**config.mk**
```make
export PLATFORM = ihp-sg13g2
export DESIGN_NAME = cali_apply_flat
export DESIGN_NICKNAME = d
export VERILOG_FILES = /design/src/rtl/cali_apply_if.sv /design/src/rtl/cali_apply.sv /design/src/flat_wrapper.sv
export SDC_FILE = /design/constraint.sdc
export NUM_CORES = 1
export LEC_CHECK = 0
export BUFFER_PORTS_ARGS = -buffer_cell sg13g2_buf_1
export CAP_MARGIN = 20
export CORE_ASPECT_RATIO = 0.9
export CORE_UTILIZATION = 44
export CTS_CLUSTER_DIAMETER = 40
export DETAILED_ROUTE_END_ITERATION = 7
export HOLD_SLACK_MARGIN = 0.06
export SETUP_SLACK_MARGIN = 0.1
export SYNTH_ARGS = -nofsm -noshare
export SYNTH_HDL_FRONTEND = slang
export SYNTH_SLANG_ARGS = --single-unit
```
**constraint.sdc**
```tcl
create_clock -name clk_clk -period 7.7 [get_ports clk_clk]
set_input_delay 1.54 -clock clk_clk [delete_from_list [all_inputs] [get_ports clk_clk]]
set_output_delay 1.54 -clock clk_clk [all_outputs]
set_load 0.01 [all_outputs]
```
**src/rtl/cali_apply_if.sv**
```systemverilog
// Bus bundle for cali_apply: calibration RAM read port, sample input stream,
// corrected sample output stream and the saturation counter.
interface cali_apply_if #(
    parameter int CH_W   = 8,
    parameter int DATA_W = 16
);
    logic [CH_W:0]       cali_address;
    logic                cali_chipselect;
    logic                cali_clken;
    logic                cali_write;
    logic [DATA_W-1:0]   cali_writedata;
    logic [1:0]          cali_byteenable;
    logic [DATA_W-1:0]   cali_readdata;

    logic                in_valid;
    logic                in_ready;
    logic [CH_W-1:0]     in_channel;
    logic [DATA_W-1:0]   in_data;
    logic                cfg_bypass;

    logic                out_valid;
    logic                out_ready;
    logic [CH_W-1:0]     out_channel;
    logic [DATA_W-1:0]   out_data;
    logic                out_sat;
    logic [15:0]         sat_count;

    modport master (
        output cali_address, cali_chipselect, cali_clken, cali_write,
               cali_writedata, cali_byteenable,
        input  cali_readdata,
        input  in_valid, in_channel, in_data, cfg_bypass,
        output in_ready,
        output out_valid, out_channel, out_data, out_sat, sat_count,
        input  out_ready
    );

    modport slave (
        input  cali_address, cali_chipselect, cali_clken, cali_write,
               cali_writedata, cali_byteenable,
        output cali_readdata,
        output in_valid, in_channel, in_data, cfg_bypass,
        input  in_ready,
        input  out_valid, out_channel, out_data, out_sat, sat_count,
        output out_ready
    );
endinterface

```
**src/rtl/cali_apply.sv**
```systemverilog
// Calibration-table reader and sample corrector. Each accepted sample fetches
// its channel's offset (word 2*ch) and Q2.14 gain (word 2*ch+1) from the
// calibration RAM, computes (raw - offset) * gain with a floor shift, clips to
// the signed sample range and presents the result with ready/valid.
module cali_apply #(
    parameter int CH_W      = 8,
    parameter int DATA_W    = 16,
    parameter int GAIN_FRAC = 14
) (
    input  logic          clk_clk,
    input  logic          reset_reset_n,
    cali_apply_if.master  bus
);

    localparam int PROD_W = 2 * (DATA_W + 1);
    localparam logic signed [PROD_W-1:0] SAT_MAX = PROD_W'({1'b0, {(DATA_W-1){1'b1}}});
    localparam logic signed [PROD_W-1:0] SAT_MIN = ~SAT_MAX;

    typedef enum logic [2:0] {
        IDLE,
        RD_OFS,
        RD_GAIN,
        WAIT_GAIN,
        CALC,
        OUT
    } state_t;

    state_t state;
    state_t next_state;

    logic                in_ready_q;
    logic                accept;
    logic                ram_sel;
    logic [CH_W:0]       ram_addr;
    logic                out_valid_c;

    logic [CH_W-1:0]     ch_q;
    logic [DATA_W-1:0]   data_q;
    logic [DATA_W-1:0]   ofs_q;
    logic [DATA_W-1:0]   gain_q;

    logic [CH_W-1:0]     out_channel_q;
    logic [DATA_W-1:0]   out_data_q;
    logic                out_sat_q;
    logic [15:0]         sat_count_q;

    logic signed [DATA_W:0]   diff;
    logic signed [PROD_W-1:0] diff_x;
    logic signed [PROD_W-1:0] gain_x;
    logic signed [PROD_W-1:0] prod;
    logic signed [PROD_W-1:0] res;
    logic                     sat_hi;
    logic                     sat_lo;
    logic [DATA_W-1:0]        clipped;

    assign accept = (state == IDLE) && in_ready_q && bus.in_valid;

    // Correction arithmetic: 17-bit difference, signed product, floor shift, clip
    assign diff    = $signed({data_q[DATA_W-1], data_q}) - $signed({ofs_q[DATA_W-1], ofs_q});
    assign diff_x  = PROD_W'(diff);
    assign gain_x  = PROD_W'({1'b0, gain_q});
    assign prod    = diff_x * gain_x;
    assign res     = prod >>> GAIN_FRAC;
    assign sat_hi  = res > SAT_MAX;
    assign sat_lo  = res < SAT_MIN;
    assign clipped = sat_hi ? SAT_MAX[DATA_W-1:0] :
                     sat_lo ? SAT_MIN[DATA_W-1:0] : res[DATA_W-1:0];

    // State register; reset drops any in-flight sample immediately
    always_ff @(posedge clk_clk or negedge reset_reset_n) begin
        if (!reset_reset_n) begin
            state <= IDLE;
        end else begin
            state <= next_state;
        end
    end

    // Next-state logic and RAM port / output-valid decode from the current state
    always_comb begin
        next_state  = state;
        ram_sel     = 1'b0;
        ram_addr    = '0;
        out_valid_c = 1'b0;
        case (state)
            IDLE: begin
                if (accept) begin
                    next_state = bus.cfg_bypass ? OUT : RD_OFS;
                end
            end
            RD_OFS: begin
                ram_sel    = 1'b1;
                ram_addr   = {ch_q, 1'b0};
                next_state = RD_GAIN;
            end
            RD_GAIN: begin
                ram_sel    = 1'b1;
                ram_addr   = {ch_q, 1'b1};
                next_state = WAIT_GAIN;
            end
            WAIT_GAIN: begin
                next_state = CALC;
            end
            CALC: begin
                next_state = OUT;
            end
            OUT: begin
                out_valid_c = 1'b1;
                if (bus.out_ready) begin
                    next_state = IDLE;
                end
            end
            default: begin
                next_state = IDLE;
            end
        endcase
    end

    // in_ready is registered so it stays low while reset is held and rises after release
    always_ff @(posedge clk_clk or negedge reset_reset_n) begin
        if (!reset_reset_n) begin
            in_ready_q <= 1'b0;
        end else begin
            in_ready_q <= (next_state == IDLE);
        end
    end

    // Sample capture, table words, registered results and saturation counter
    always_ff @(posedge clk_clk or negedge reset_reset_n) begin
        if (!reset_reset_n) begin
            ch_q          <= '0;
            data_q        <= '0;
            ofs_q         <= '0;
            gain_q        <= '0;
            out_channel_q <= '0;
            out_data_q    <= '0;
            out_sat_q     <= 1'b0;
            sat_count_q   <= '0;
        end else begin
            if (accept) begin
                ch_q   <= bus.in_channel;
                data_q <= bus.in_data;
                if (bus.cfg_bypass) begin
                    out_channel_q <= bus.in_channel;
                    out_data_q    <= bus.in_data;
                    out_sat_q     <= 1'b0;
                end
            end
            if (state == RD_GAIN) begin
                ofs_q <= bus.cali_readdata;
            end
            if (state == WAIT_GAIN) begin
                gain_q <= bus.cali_readdata;
            end
            if (state == CALC) begin
                out_channel_q <= ch_q;
                out_data_q    <= clipped;
                out_sat_q     <= sat_hi | sat_lo;
                if ((sat_hi | sat_lo) && (sat_count_q != 16'hFFFF)) begin
                    sat_count_q <= sat_count_q + 16'd1;
                end
            end
        end
    end

    assign bus.cali_address    = ram_addr;
    assign bus.cali_chipselect = ram_sel;
    assign bus.cali_clken      = ram_sel;
    assign bus.cali_write      = 1'b0;
    assign bus.cali_writedata  = '0;
    assign bus.cali_byteenable = 2'b11;
    assign bus.in_ready        = in_ready_q;
    assign bus.out_valid       = out_valid_c;
    assign bus.out_channel     = out_channel_q;
    assign bus.out_data        = out_data_q;
    assign bus.out_sat         = out_sat_q;
    assign bus.sat_count       = sat_count_q;

endmodule

```
**src/flat_wrapper.sv**
```systemverilog
// flat-port wrapper written by rule: the top's interface ports become plain ports
module cali_apply_flat 
#(
    parameter int CH_W      = 8,
    parameter int DATA_W    = 16,
    parameter int GAIN_FRAC = 14
)
  (clk_clk, reset_reset_n, bus_cali_address, bus_cali_chipselect, bus_cali_clken, bus_cali_write, bus_cali_writedata, bus_cali_byteenable, bus_cali_readdata, bus_in_valid, bus_in_channel, bus_in_data, bus_cfg_bypass, bus_in_ready, bus_out_valid, bus_out_channel, bus_out_data, bus_out_sat, bus_sat_count, bus_out_ready);
  cali_apply_if #(.CH_W(CH_W), .DATA_W(DATA_W)) bus_i ();
  input  logic clk_clk;
  input  logic reset_reset_n;
  output wire logic [$bits(bus_i.cali_address)-1:0] bus_cali_address;
  output wire logic [$bits(bus_i.cali_chipselect)-1:0] bus_cali_chipselect;
  output wire logic [$bits(bus_i.cali_clken)-1:0] bus_cali_clken;
  output wire logic [$bits(bus_i.cali_write)-1:0] bus_cali_write;
  output wire logic [$bits(bus_i.cali_writedata)-1:0] bus_cali_writedata;
  output wire logic [$bits(bus_i.cali_byteenable)-1:0] bus_cali_byteenable;
  input wire logic [$bits(bus_i.cali_readdata)-1:0] bus_cali_readdata;
  input wire logic [$bits(bus_i.in_valid)-1:0] bus_in_valid;
  input wire logic [$bits(bus_i.in_channel)-1:0] bus_in_channel;
  input wire logic [$bits(bus_i.in_data)-1:0] bus_in_data;
  input wire logic [$bits(bus_i.cfg_bypass)-1:0] bus_cfg_bypass;
  output wire logic [$bits(bus_i.in_ready)-1:0] bus_in_ready;
  output wire logic [$bits(bus_i.out_valid)-1:0] bus_out_valid;
  output wire logic [$bits(bus_i.out_channel)-1:0] bus_out_channel;
  output wire logic [$bits(bus_i.out_data)-1:0] bus_out_data;
  output wire logic [$bits(bus_i.out_sat)-1:0] bus_out_sat;
  output wire logic [$bits(bus_i.sat_count)-1:0] bus_sat_count;
  input wire logic [$bits(bus_i.out_ready)-1:0] bus_out_ready;
  assign bus_cali_address = bus_i.cali_address;
  assign bus_cali_chipselect = bus_i.cali_chipselect;
  assign bus_cali_clken = bus_i.cali_clken;
  assign bus_cali_write = bus_i.cali_write;
  assign bus_cali_writedata = bus_i.cali_writedata;
  assign bus_cali_byteenable = bus_i.cali_byteenable;
  assign bus_i.cali_readdata = bus_cali_readdata;
  assign bus_i.in_valid = bus_in_valid;
  assign bus_i.in_channel = bus_in_channel;
  assign bus_i.in_data = bus_in_data;
  assign bus_i.cfg_bypass = bus_cfg_bypass;
  assign bus_in_ready = bus_i.in_ready;
  assign bus_out_valid = bus_i.out_valid;
  assign bus_out_channel = bus_i.out_channel;
  assign bus_out_data = bus_i.out_data;
  assign bus_out_sat = bus_i.out_sat;
  assign bus_sat_count = bus_i.sat_count;
  assign bus_i.out_ready = bus_out_ready;
  cali_apply #(.CH_W(CH_W), .DATA_W(DATA_W), .GAIN_FRAC(GAIN_FRAC)) u_core (.clk_clk(clk_clk), .reset_reset_n(reset_reset_n), .bus(bus_i));
endmodule
```
# After elaboration in Yosys (flattened, before gate mapping)

Index checks and enable logic that the tools add are counted.

Flip-flop bits (word level): 101
Bits in read-only memories: 0
Bits in latches: 0
Output and inout bits: 73
Memories: 0
Input port bits: 45
Memory bits (writable): 0

Muxes and demuxes: 18
Divide/modulo/power cells: 0
Multipliers: 1
Bitwise operators: 1
Add/subtract/negate cells: 2
Order comparisons: 2
Shift-type cells: 0
Reductions and logical operators: 10
Equal/unequal tests: 6

Operator list:

| cell                  | count |
|---|---|
| $mux 16               | 5 |
| $mul 17x17->34        | 1 |
| $mux 8                | 3 |
| $gt 20x16->1 const B  | 1 |
| $lt 20x16->1 const B  | 1 |
| $pmux 3 s6            | 1 |
| $pmux 9 s2            | 1 |
| $sub 16x16->17        | 1 |
| $add 16x1->16 const B | 1 |
| $ne 16x16->1 const B  | 1 |
| $mux 3                | 3 |
| $eq 3x2->1 const B    | 2 |
| $eq 3x3->1 const B    | 2 |
| $logic_not 3->1       | 2 |
| $mux 1                | 5 |
| $reduce_and 2->1      | 2 |
| $reduce_bool 2->1     | 2 |
| $eq 3x1->1 const B    | 1 |
| $logic_and 1x1->1     | 3 |
| $reduce_or 2->1       | 1 |
| $or 1x1->1            | 1 |

# Longest topological paths before layout

Gate-level depths: netlist of the first run.

Word-level depth: 6
Gate-level depth with buffers: 50
Depth with buffers taken out: 36

# Worst setup path before layout of the first run

No wires, ideal clock.

Kind: register to register
Start point: register u_core.ofs_q[0]
End point: register u_core.sat_count_q[12], in the netlist u_core.bus.sat_count[12]
Buffers on the path: 11
Data arrival time: 5.541 ns
Slack: 2.037 ns
Period minus slack after synthesis: 5.663 ns
Cell stages (with the launch flop): 47
Data required time: 7.578 ns
Cell sequence: dfrbpq_1 > buf_4 > nor2b_2 > buf_4 > a21o_1 > buf_4 > a21o_1 > buf_2 > nor4_1 > or3_1 > buf_4 > a221oi_1 > buf_2 > nand3b_1 > xor2_1 > xnor2_1 > o21ai_1 > a221oi_1 > (+11 left out) > or2_2 > a22oi_1 > o21ai_1 > buf_4 > a21o_2 > nand4_1 > a22oi_1 > o21ai_1 > buf_4 > xnor2_1 > a21o_1 > mux2_1 > a21o_1 > nor2b_2 > buf_8 > buf_16 > nor3_2 > mux2_1

Cells in the longest elaborated chain, start to end: 6

RTL lines:

| element                                             | line                               | source |
|---|---|---|
| from (decl)                                         | cali_apply.sv:39                   | `logic [DATA_W-1:0] ofs_q;` |
| from (signal assigned)                              | cali_apply.sv:149                  | `ofs_q <= bus.cali_readdata;` |
| $sub 16x16->17 *                                    | cali_apply.sv:59                   | `assign diff = $signed({data_q[DATA_W-1], data_q}) - $signed({ofs_q[DATA_W-1], ofs_q});` |
| $mul 17x17->34 *                                    | cali_apply.sv:62                   | `assign prod = diff_x * gain_x;` |
| $gt 20x16->1 / $lt 20x16->1 (equally long branches) | cali_apply.sv:64, cali_apply.sv:65 |  |
| $or 1x1->1 *                                        | cali_apply.sv:158                  | `if ((sat_hi \| sat_lo) && (sat_count_q != 16'hFFFF)) begin` |
| $logic_and 1x1->1 *                                 | cali_apply.sv:158                  |  |
| $reduce_and 2->1 (no source line) *                 | n/a                                |  |
| to (signal assigned)                                | cali_apply.sv:159                  | `sat_count_q <= sat_count_q + 16'd1;` |
| to (decl)                                           | cali_apply.sv:45                   | `logic [15:0] sat_count_q;` |

Every way passes the cells marked *; elsewhere a longest branch is shown, timed or not.
A chain may end at the register's enable or synchronous reset.

# Worst setup path in the final report of the first run

Start point: register u_core.data_q[1]
End point: register u_core.sat_count_q[10], in the netlist u_core.bus.sat_count[10]

Cells in the longest elaborated chain, start to end: 6

RTL lines:

| element                                             | line                               | source |
|---|---|---|
| from (decl)                                         | cali_apply.sv:38                   | `logic [DATA_W-1:0] data_q;` |
| from (signal assigned)                              | cali_apply.sv:141                  | `data_q <= bus.in_data;` |
| $sub 16x16->17 *                                    | cali_apply.sv:59                   |  |
| $mul 17x17->34 *                                    | cali_apply.sv:62                   |  |
| $gt 20x16->1 / $lt 20x16->1 (equally long branches) | cali_apply.sv:64, cali_apply.sv:65 |  |
| $or 1x1->1 *                                        | cali_apply.sv:158                  |  |
| $logic_and 1x1->1 *                                 | cali_apply.sv:158                  |  |
| $reduce_and 2->1 (no source line) *                 | n/a                                |  |

Marks and branches as above.

==> results of run 1 <==
area by class of cell:
class                   instances  area, um^2
inverters                      98         533
tie cells                      19         138
clock buffers                  17         771
multi-input cells            2930       30300
repair buffers                370        2750
flip-flops and latches        101        4950
fillers                      5655       47900
clock inverters                11        59.9
flip-flops by register name (all words and copies together) (netlist names):
signal	cells
u_core.ch_q	8
u_core.bus.out_data	16
u_core.bus.out_channel	8
u_core.bus.sat_count	16
u_core.gain_q	16
u_core.ofs_q	16
u_core.state	3
u_core.bus.in_ready	1
u_core.data_q	16
u_core.bus.out_sat	1
timing repair:
item	4_1_cts	5_1_grt
setup buffers	0	30
setup endpoints to repair	0	33
resized for setup	0	6
cells by family (layout without fill, tap and decap cells):
group	count (synthesis)	count (layout)
AND/OR/NAND/NOR	1469	1469
AO/OA/AOI/OAI	846	846
XOR/XNOR	546	546
buffers and inverters	475	496
flip-flops	101	101
multiplexers	69	69
other	2	19
metrics by stage:
| step | cells | worst slack [ns] | instance area, um^2 | hold slack, ns | util |
|---|---|---|---|---|---|
| after floorplan | 3525 | 2.04 | 38900 | 0.287 | - |
| after global placement | 3488 | 0.538 | 38400 | 0.273 | 0.439 |
| after detailed placement | 3488 | 0.396 | 38400 | 0.278 | 0.439 |
| after CTS | 3516 | 0.313 | 39200 | 0.287 | 0.448 |
| after global routing | 3546 | 0.0384 | 39500 | 0.295 | 0.451 |
| final | 3546 | 0.557 | 39500 | 0.283 | 0.451 |
worst max-delay path, delay by kind of cell, from the launching register on:
kind / cells / cell delay, ns
xor gates and xnor gates: 5 / 0.94
buffers and inverters: 8 / 1.02
and+or+nand+nor: 16 / 2.41
muxes: 1 / 0.11
DFF: 1 / 0.18
AOI/OAI and AO/OA: 14 / 2.33
metal layers:
metal / up-vias / share of wire / global-route usage
Metal2: 10948 / 0.46 / 0.263
Metal4: 32 / 0.070 / 0.00709
Metal3: 915 / 0.47 / 0.193
Metal5: - / 0.0018 / 0.000155
Metal1: 11897 / - / -
Yosys cell counts (all sizes together):
cell	number
nand2	486
xnor2	388
buf	377
o21ai	343
nor2	299
a21oi	282
xor2	158
nand3	132
nor3	116
dfrbpq	101
inv	98
nand2b	88
a21o	87
a221oi	76
and2	74
nor2b	72
mux2	69
a22oi	58
nand4	52
or2	41
nor4	31
and3	23
nand3b	21
or3	15
or4	11
and4	8
tiehi	1
tielo	1
how the worst max path moves through the flow:
| stage | from | end | slack (ns) | cells after the start |
|---|---|---|---|---|
| floorplan | u_core.ofs_q[0] | u_core.bus.sat_count[12] | 2.04 | 46 |
| global placement | u_core.data_q[4] | u_core.bus.sat_count[9] | 0.54 | 41 |
| detailed placement | u_core.data_q[1] | u_core.bus.sat_count[10] | 0.40 | 41 |
| CTS | u_core.data_q[1] | u_core.bus.sat_count[10] | 0.31 | 41 |
| global route | u_core.data_q[1] | u_core.bus.sat_count[10] | 0.04 | 43 |
| finish | u_core.data_q[1] | u_core.bus.sat_count[10] | 0.56 | 44 |
==> qor.yml, run 1 <==
status: "finished, violations left"
violations: "fanout limit"
cts_sinks: 101
nets: 3582
fin_tns_setup_ns: 0
cts-root-buf: "buf_16"
ant_nets: 0
crit_type: "reg2reg"
start_util: 0.444
worstHoldStart: "u_core.bus.out_channel[7]"
drv_fanout: 1
yosysTopAreaCellShare: 0.145
synth_compound_area_frac: 0.220
routed-wl-metal4_um: 7020
wl_metal2_um: 46300
cpMostUsedCell: "o21ai_1"
finalHoldViolations: 0
r2r_cells: 44
synth_area_um2: 38800
synth_top_cell_by_area: "xnor2_1"
num_io_pins: 118
tritoncts: "done"
fp-row-count: 74
clk_latency_ns: 0.22
grt_pass1_wl_um: 150000
post-route-period-util: 0.928
rrSetupSlack_ns: 0.56
dp_hpwl_um: 84400
grtUsageTotal: 0.114
holdPathStages: 2
ys.warnings.count: 1
wl_metal3_um: 46600
slowest_stage: "xnor2_1"
crit-reg2reg-launch: "u_core.data_q[1]"
gp_congestion: 0.607
slew_violations: 0
finClkSkew_ns: 0.0148
dr.pass1.iters: 5
clockBufferDepth: 2
cts_buffers: 17
grt_max_degree: 17
final_cell_mix: "nand2_1 (484), xnor2_1 (388), buf_1 (348), o21ai_1 (343), nor2_1 (298)"
die_h_um: 317
core_um2: 87400
antenna_cells: 0
netlist_instances: 3508
routedWlPerCell_um: 28.2
fp.dieW_um: 348
syn_to_final_growth_pct: 1.68
worstPathMaxFanout: 8
holdPathEnd: "u_core.bus.out_channel[7]"
hold_class: "reg2reg"
wl_um: 100000
ctsHoldBuffers: 0
path_clk_slew_ns: 0.03
period_needed_ns: 7.14
layout_commonest_cell: "nand2_1"
required_ns: 7.78
first_iter_violations: 1599
viasPerCell: 6.71
slew_headroom: 0.778
synth_xor_area_frac: 0.204
taps: 0
setup_violations: 0
die-area_um2: 110000
synth.avg_cell_area_um2: 11.1
htree_levels: 4
maxCapViolations: 0
gr-total-overflow: 0
worst_pin_slew_ns: 0.557
vias: 23792
clock.fmax_mhz: 140
synthTopCellsByArea: "xnor2_1 (15%), dfrbpq_1 (13%), nand2_1 (9.1%)"
ys_ff_latch: 101
seq_area_frac_synth: 0.128
grt_pass1_vias: 22161
netlist-cell-type-count: 40
drc: 0
synth-simple-area-share: 0.323
port_buffers: 98
critPathLaunchType: "flop"
synth.area.mux_share: 0.0323
regToRegEndpoint: "u_core.bus.sat_count[10]"
drive_above_1_share: 0.0195
endpoint_kind: "flop"
max_stage_delay_ns: 0.28
synth_comb_area_leader: "simple AND/OR/NAND/NOR gates"
antenna_found_initial: 0
worst_ep_arrival_time_ns: 7.22
rsz0062_at_grt: "no"
Power of run 1 is not shown: default switching activity piles up to over one toggle a cycle in this logic, so the estimate is an artifact.
==> inputs of run 2 (changes only) <==
- CELL_PAD_IN_SITES_DETAIL_PLACEMENT: unset -> 1
- CELL_PAD_IN_SITES_GLOBAL_PLACEMENT: unset -> 2
- CORE_UTILIZATION: 44 -> 39
- PLACE_DENSITY_LB_ADDON: unset -> 0.1
==> run 2 against run 1 <==
Effect of this change: worst setup slack got worse by 0.12 ns; clock-buffer cell count stayed put; highest routed layer unchanged; die area is 11% higher; the run still ends with fanout limit unresolved; first-iteration DRC count down 0.63%; critical endpoint is now u_core.bus.sat_count[2].
==> qor.yml, run 2 (synthesized netlist as in run 1, its figures left out) <==
ant_nets: 0
clockBufferDepth: 2
antenna_cells: 0
syn_to_final_growth_pct: 3.58
finalHoldViolations: 0
fp.dieW_um: 368
htree_levels: 4
period_needed_ns: 7.26
wl_metal3_um: 57900
die-area_um2: 123000
drc: 0
vias: 24512
setup_violations: 0
cts_buffers: 17
fin_hold_ws_ns: 0.280
required_ns: 7.79
routed-wl-metal4_um: 5030
final_cell_mix: "nand2_1 (479), xnor2_1 (388), buf_1 (383), o21ai_1 (343), nor2_1 (299)"
grtUsageTotal: 0.126
cts_sinks: 101
layout_commonest_cell: "nand2_1"
slew_violations: 0
grt_pass1_vias: 24101
worst_pin_slew_ns: 0.543
port_buffers: 98
clock.fmax_mhz: 138
maxCapViolations: 0
dp_hpwl_um: 105000
finClkSkew_ns: 0.0106
num_io_pins: 118
ctsHoldBuffers: 0
hold_class: "reg2reg"
violations: "fanout limit"
routedWlPerCell_um: 34.2
slowest_stage: "xnor2_1"
grt_max_degree: 17
endpoint_kind: "flop"
cts-root-buf: "buf_16"
grt_pass1_wl_um: 181000
core_um2: 97900
wl_um: 124000
first_iter_violations: 1589
wl_metal2_um: 60600
post-route-period-util: 0.943
fp-row-count: 78
max_stage_delay_ns: 0.26
worst_ep_arrival_time_ns: 7.35
cpMostUsedCell: "xnor2_1"
antenna_found_initial: 0
tritoncts: "done"
status: "finished, violations left"
gr-total-overflow: 0
drv_fanout: 1
start_util: 0.396
dp.cells: 3490
drive_above_1_share: 0.0332
rrSetupSlack_ns: 0.44
gp_congestion: 0.531
layout.cells.non_filler: 3618
clk_latency_ns: 0.23
taps: 0
crit_type: "reg2reg"
dr.pass1.iters: 7
critPathLaunchType: "flop"
slew_headroom: 0.783
worstPathMaxFanout: 8
die_h_um: 334
nets: 3654
path_clk_slew_ns: 0.03
viasPerCell: 6.78
run 2: layout make-up:
type / count / area [um^2]
fill: 7646 / 57700
tie: 19 / 138
clock buffer: 17 / 771
timing repair buffer: 442 / 3420
clock inverter: 11 / 59.9
sequential: 101 / 4950
inverter: 98 / 533
multi-input combinational: 2930 / 30300
run 2: through the flow:
| step | area [um^2] | utilization | setup WS, ns | TNS (ns) |
|---|---|---|---|---|
| after floorplan | 38900 | - | 2.04 | 0 |
| after global routing | 40200 | 0.410 | -0.00716 | -0.00716 |
| after detailed placement | 38400 | 0.392 | -0.0563 | -0.348 |
| after global placement | 38400 | 0.392 | 0.340 | 0 |
| final | 40200 | 0.410 | 0.440 | 0 |
| after CTS | 39300 | 0.401 | 0.116 | 0 |
run 2: path summary, 6_finish.rpt:
kind,cells after the start,from,endpoint
max,49,u_core.data_q[1],u_core.bus.sat_count[2]
min,2,u_core.bus.out_channel[0],u_core.bus.out_channel[0]
max reg2reg,49,u_core.data_q[1],u_core.bus.sat_count[2]
min reg2reg,2,u_core.bus.out_channel[0],u_core.bus.out_channel[0]
max in group asynchronous,5,reset_reset_n,u_core.ofs_q[1]
min in group asynchronous,1,reset_reset_n,u_core.bus.out_channel[0]
run 2: metal layers:
layer	vias to the layer above	GRT usage	part of all wire
Metal5	-	0	0.0022
Metal3	774	0.213	0.47
Metal1	12034	-	-
Metal2	11676	0.295	0.49
Metal4	28	0.00479	0.041
run 2: timing repair:
item	CTS	global route
hold endpoints to repair	0	0
gates resized for setup	0	25
gates cloned	0	0
setup endpoints to repair	26	33
setup buffers	8	92
pin swaps	4	45
run 2: worst max-delay path, delay by kind of cell, from the launching register on:
family          cells  cell delay, ns
simple gates       11            1.57
buf+inv            14            1.72
xor+xnor            8            1.41
mux                 1            0.11
compound gates     15            2.10
flops               1            0.22
Power of run 2 is left out for the same reason.
==> inputs of run 3 (changes only) <==
- ABC_AREA: unset -> 1
- CORE_UTILIZATION: 39 -> 38
==> run 3 against run 2 <==
Effect of this change: critical path depth increased by 8; the flow still finishes with violations (fanout limit); utilization decreased by 1.0 points; highest routed layer unchanged; area after synthesis decreased by 17%; worst setup slack improved by 0.81 ns; first-iteration DRC count decreased by 54%; fmax increased by 13%; global-route usage decreased by 2.3 points; flip-flop and latch count unchanged.
==> qor.yml, run 3 <==
drv_fanout: 1
yosysTopAreaCellShare: 0.157
port_buffers: 98
violations: "fanout limit"
syn_to_final_growth_pct: 3.49
rsz0062_at_grt: "no"
gr-total-overflow: 0
grt_pass1_wl_um: 131000
synth_top_cell_by_area: "nand2_1"
tritoncts: "done"
slowest_stage: "nand2_1"
antenna_cells: 0
period_needed_ns: 6.45
synth.avg_cell_area_um2: 10.3
worstPathMaxFanout: 8
setup_violations: 0
worst_ep_arrival_time_ns: 6.54
dp_hpwl_um: 74800
synthFlopType: "dfrbpq_1"
ys_ff_latch: 101
synthTopCellsByArea: "nand2_1 (16%), dfrbpq_1 (15%), xnor2_1 (12%)"
ctsResizeCount: 0
maxCapViolations: 0
fp.dieW_um: 342
drive_above_1_share: 0.0316
fp-row-count: 72
grt_max_degree: 17
cpMostUsedCell: "nand2_1"
required_ns: 7.79
seq_area_frac_synth: 0.153
cts_sinks: 101
layout_commonest_cell: "nand2_1"
final_cell_mix: "nand2_1 (697), inv_1 (361), nor2_1 (335), nand3_1 (293), xnor2_1 (273)"
netlist-cell-type-count: 33
slew_headroom: 0.745
clockBufferDepth: 2
grtUsageTotal: 0.103
fin_tns_setup_ns: 0
routedWlPerCell_um: 26.4
nets: 3265
hold_class: "reg2reg"
synth_area_um2: 32300
post-route-period-util: 0.838
die_h_um: 312
cts_buffers: 17
taps: 0
slew_violations: 0
synth_common_cells: "nand2_1 (697), inv_1 (350), nor2_1 (335), nand3_1 (293), xnor2_1 (273)"
gp_congestion: 0.538
critPathLaunchType: "flop"
vias: 18546
max_stage_delay_ns: 0.33
ant_nets: 0
drc: 0
endpoint_kind: "flop"
cts-root-buf: "buf_16"
htree_levels: 4
dr.pass1.iters: 4
fillers: 6716
worst_pin_slew_ns: 0.639
clock.fmax_mhz: 155
antenna_found_initial: 0
core_um2: 83500
status: "finished, violations left"
clk_latency_ns: 0.22
finalHoldViolations: 0
num_io_pins: 118
wl_um: 85300
first_iter_violations: 724
cts_setup_buffers: 0
ctsHoldBuffers: 0
crit_type: "reg2reg"
ys.warnings.count: 1
die-area_um2: 107000
viasPerCell: 5.74
synth_most_common_cell: "nand2_1"
start_util: 0.387
finClkSkew_ns: 0.00933
netlist_instances: 3127
path_clk_slew_ns: 0.03
grt_pass1_vias: 19780
==> run 3: final timing paths <==
path                       cells after the start                        end        startpoint  slack (ns)
setup / recovery                              57   u_core.bus.sat_count[14]  u_core.data_q[1]        1.25
hold / removal                                 2           u_core.data_q[8]  u_core.data_q[8]        0.29
setup reg to reg                              57   u_core.bus.sat_count[14]  u_core.data_q[1]        1.25
hold reg to reg                                2           u_core.data_q[8]  u_core.data_q[8]        0.29
max in group asynchronous                      6          u_core.gain_q[10]     reset_reset_n        4.88
min in group asynchronous                      1  u_core.bus.out_channel[2]     reset_reset_n        1.55
==> run 3: kinds of logic after synthesis <==
| family | count (synthesis) | share of synthesized area |
|---|---|---|
| xor+xnor | 474 | 0.213 |
| flops | 101 | 0.153 |
| other cells | 2 | 0.000449 |
| compound gates | 367 | 0.112 |
| mux | 3 | 0.00169 |
| simple gates | 1665 | 0.416 |
| buf+inv | 515 | 0.104 |
==> run 3: critical path: cells and delay by family, from the launching register on <==
family | cells | cell delay [ns]
and+or+nand+nor | 50 | 5.03
AOI/OAI and AO/OA | 2 | 0.27
DFF | 1 | 0.22
xor gates and xnor gates | 1 | 0.10
buffers and inverters | 4 | 0.68
==> run 3: stage by stage <==
step	instances	area (um^2)	hold WS, ns	utilization	setup slack, ns
finish	3229	33400	0.293	0.400	1.25
global route	3229	33400	0.308	0.400	0.401
CTS	3229	33400	0.292	0.400	1.20
detailed placement	3201	32600	0.284	0.390	1.29
global placement	3201	32600	0.281	0.390	1.51
floorplan	3144	32400	0.268	-	3.10
==> run 3: metal layers <==
| metal | share of wire | up-vias | wire (um) | track usage |
|---|---|---|---|---|
| Metal1 | - | 9959 | - | - |
| Metal2 | 0.50 | 8421 | 42900 | 0.227 |
| Metal3 | 0.49 | 164 | 41400 | 0.186 |
| Metal4 | 0.011 | 2 | 962 | 0.00150 |
| Metal5 | 0.00028 | - | 24 | 0 |
==> run 3: area by class of cell <==
cell class	instances	area, um^2	area share
inverter	360	1980	0.0594
sequential	101	4950	0.148
clock buffer	17	771	0.0231
timing repair buffer	212	1540	0.0461
tie	19	138	0.00413
multi-input combinational	2509	24000	0.718
clock inverter	11	59.9	0.00179
Power of run 3 is left out for the same reason.
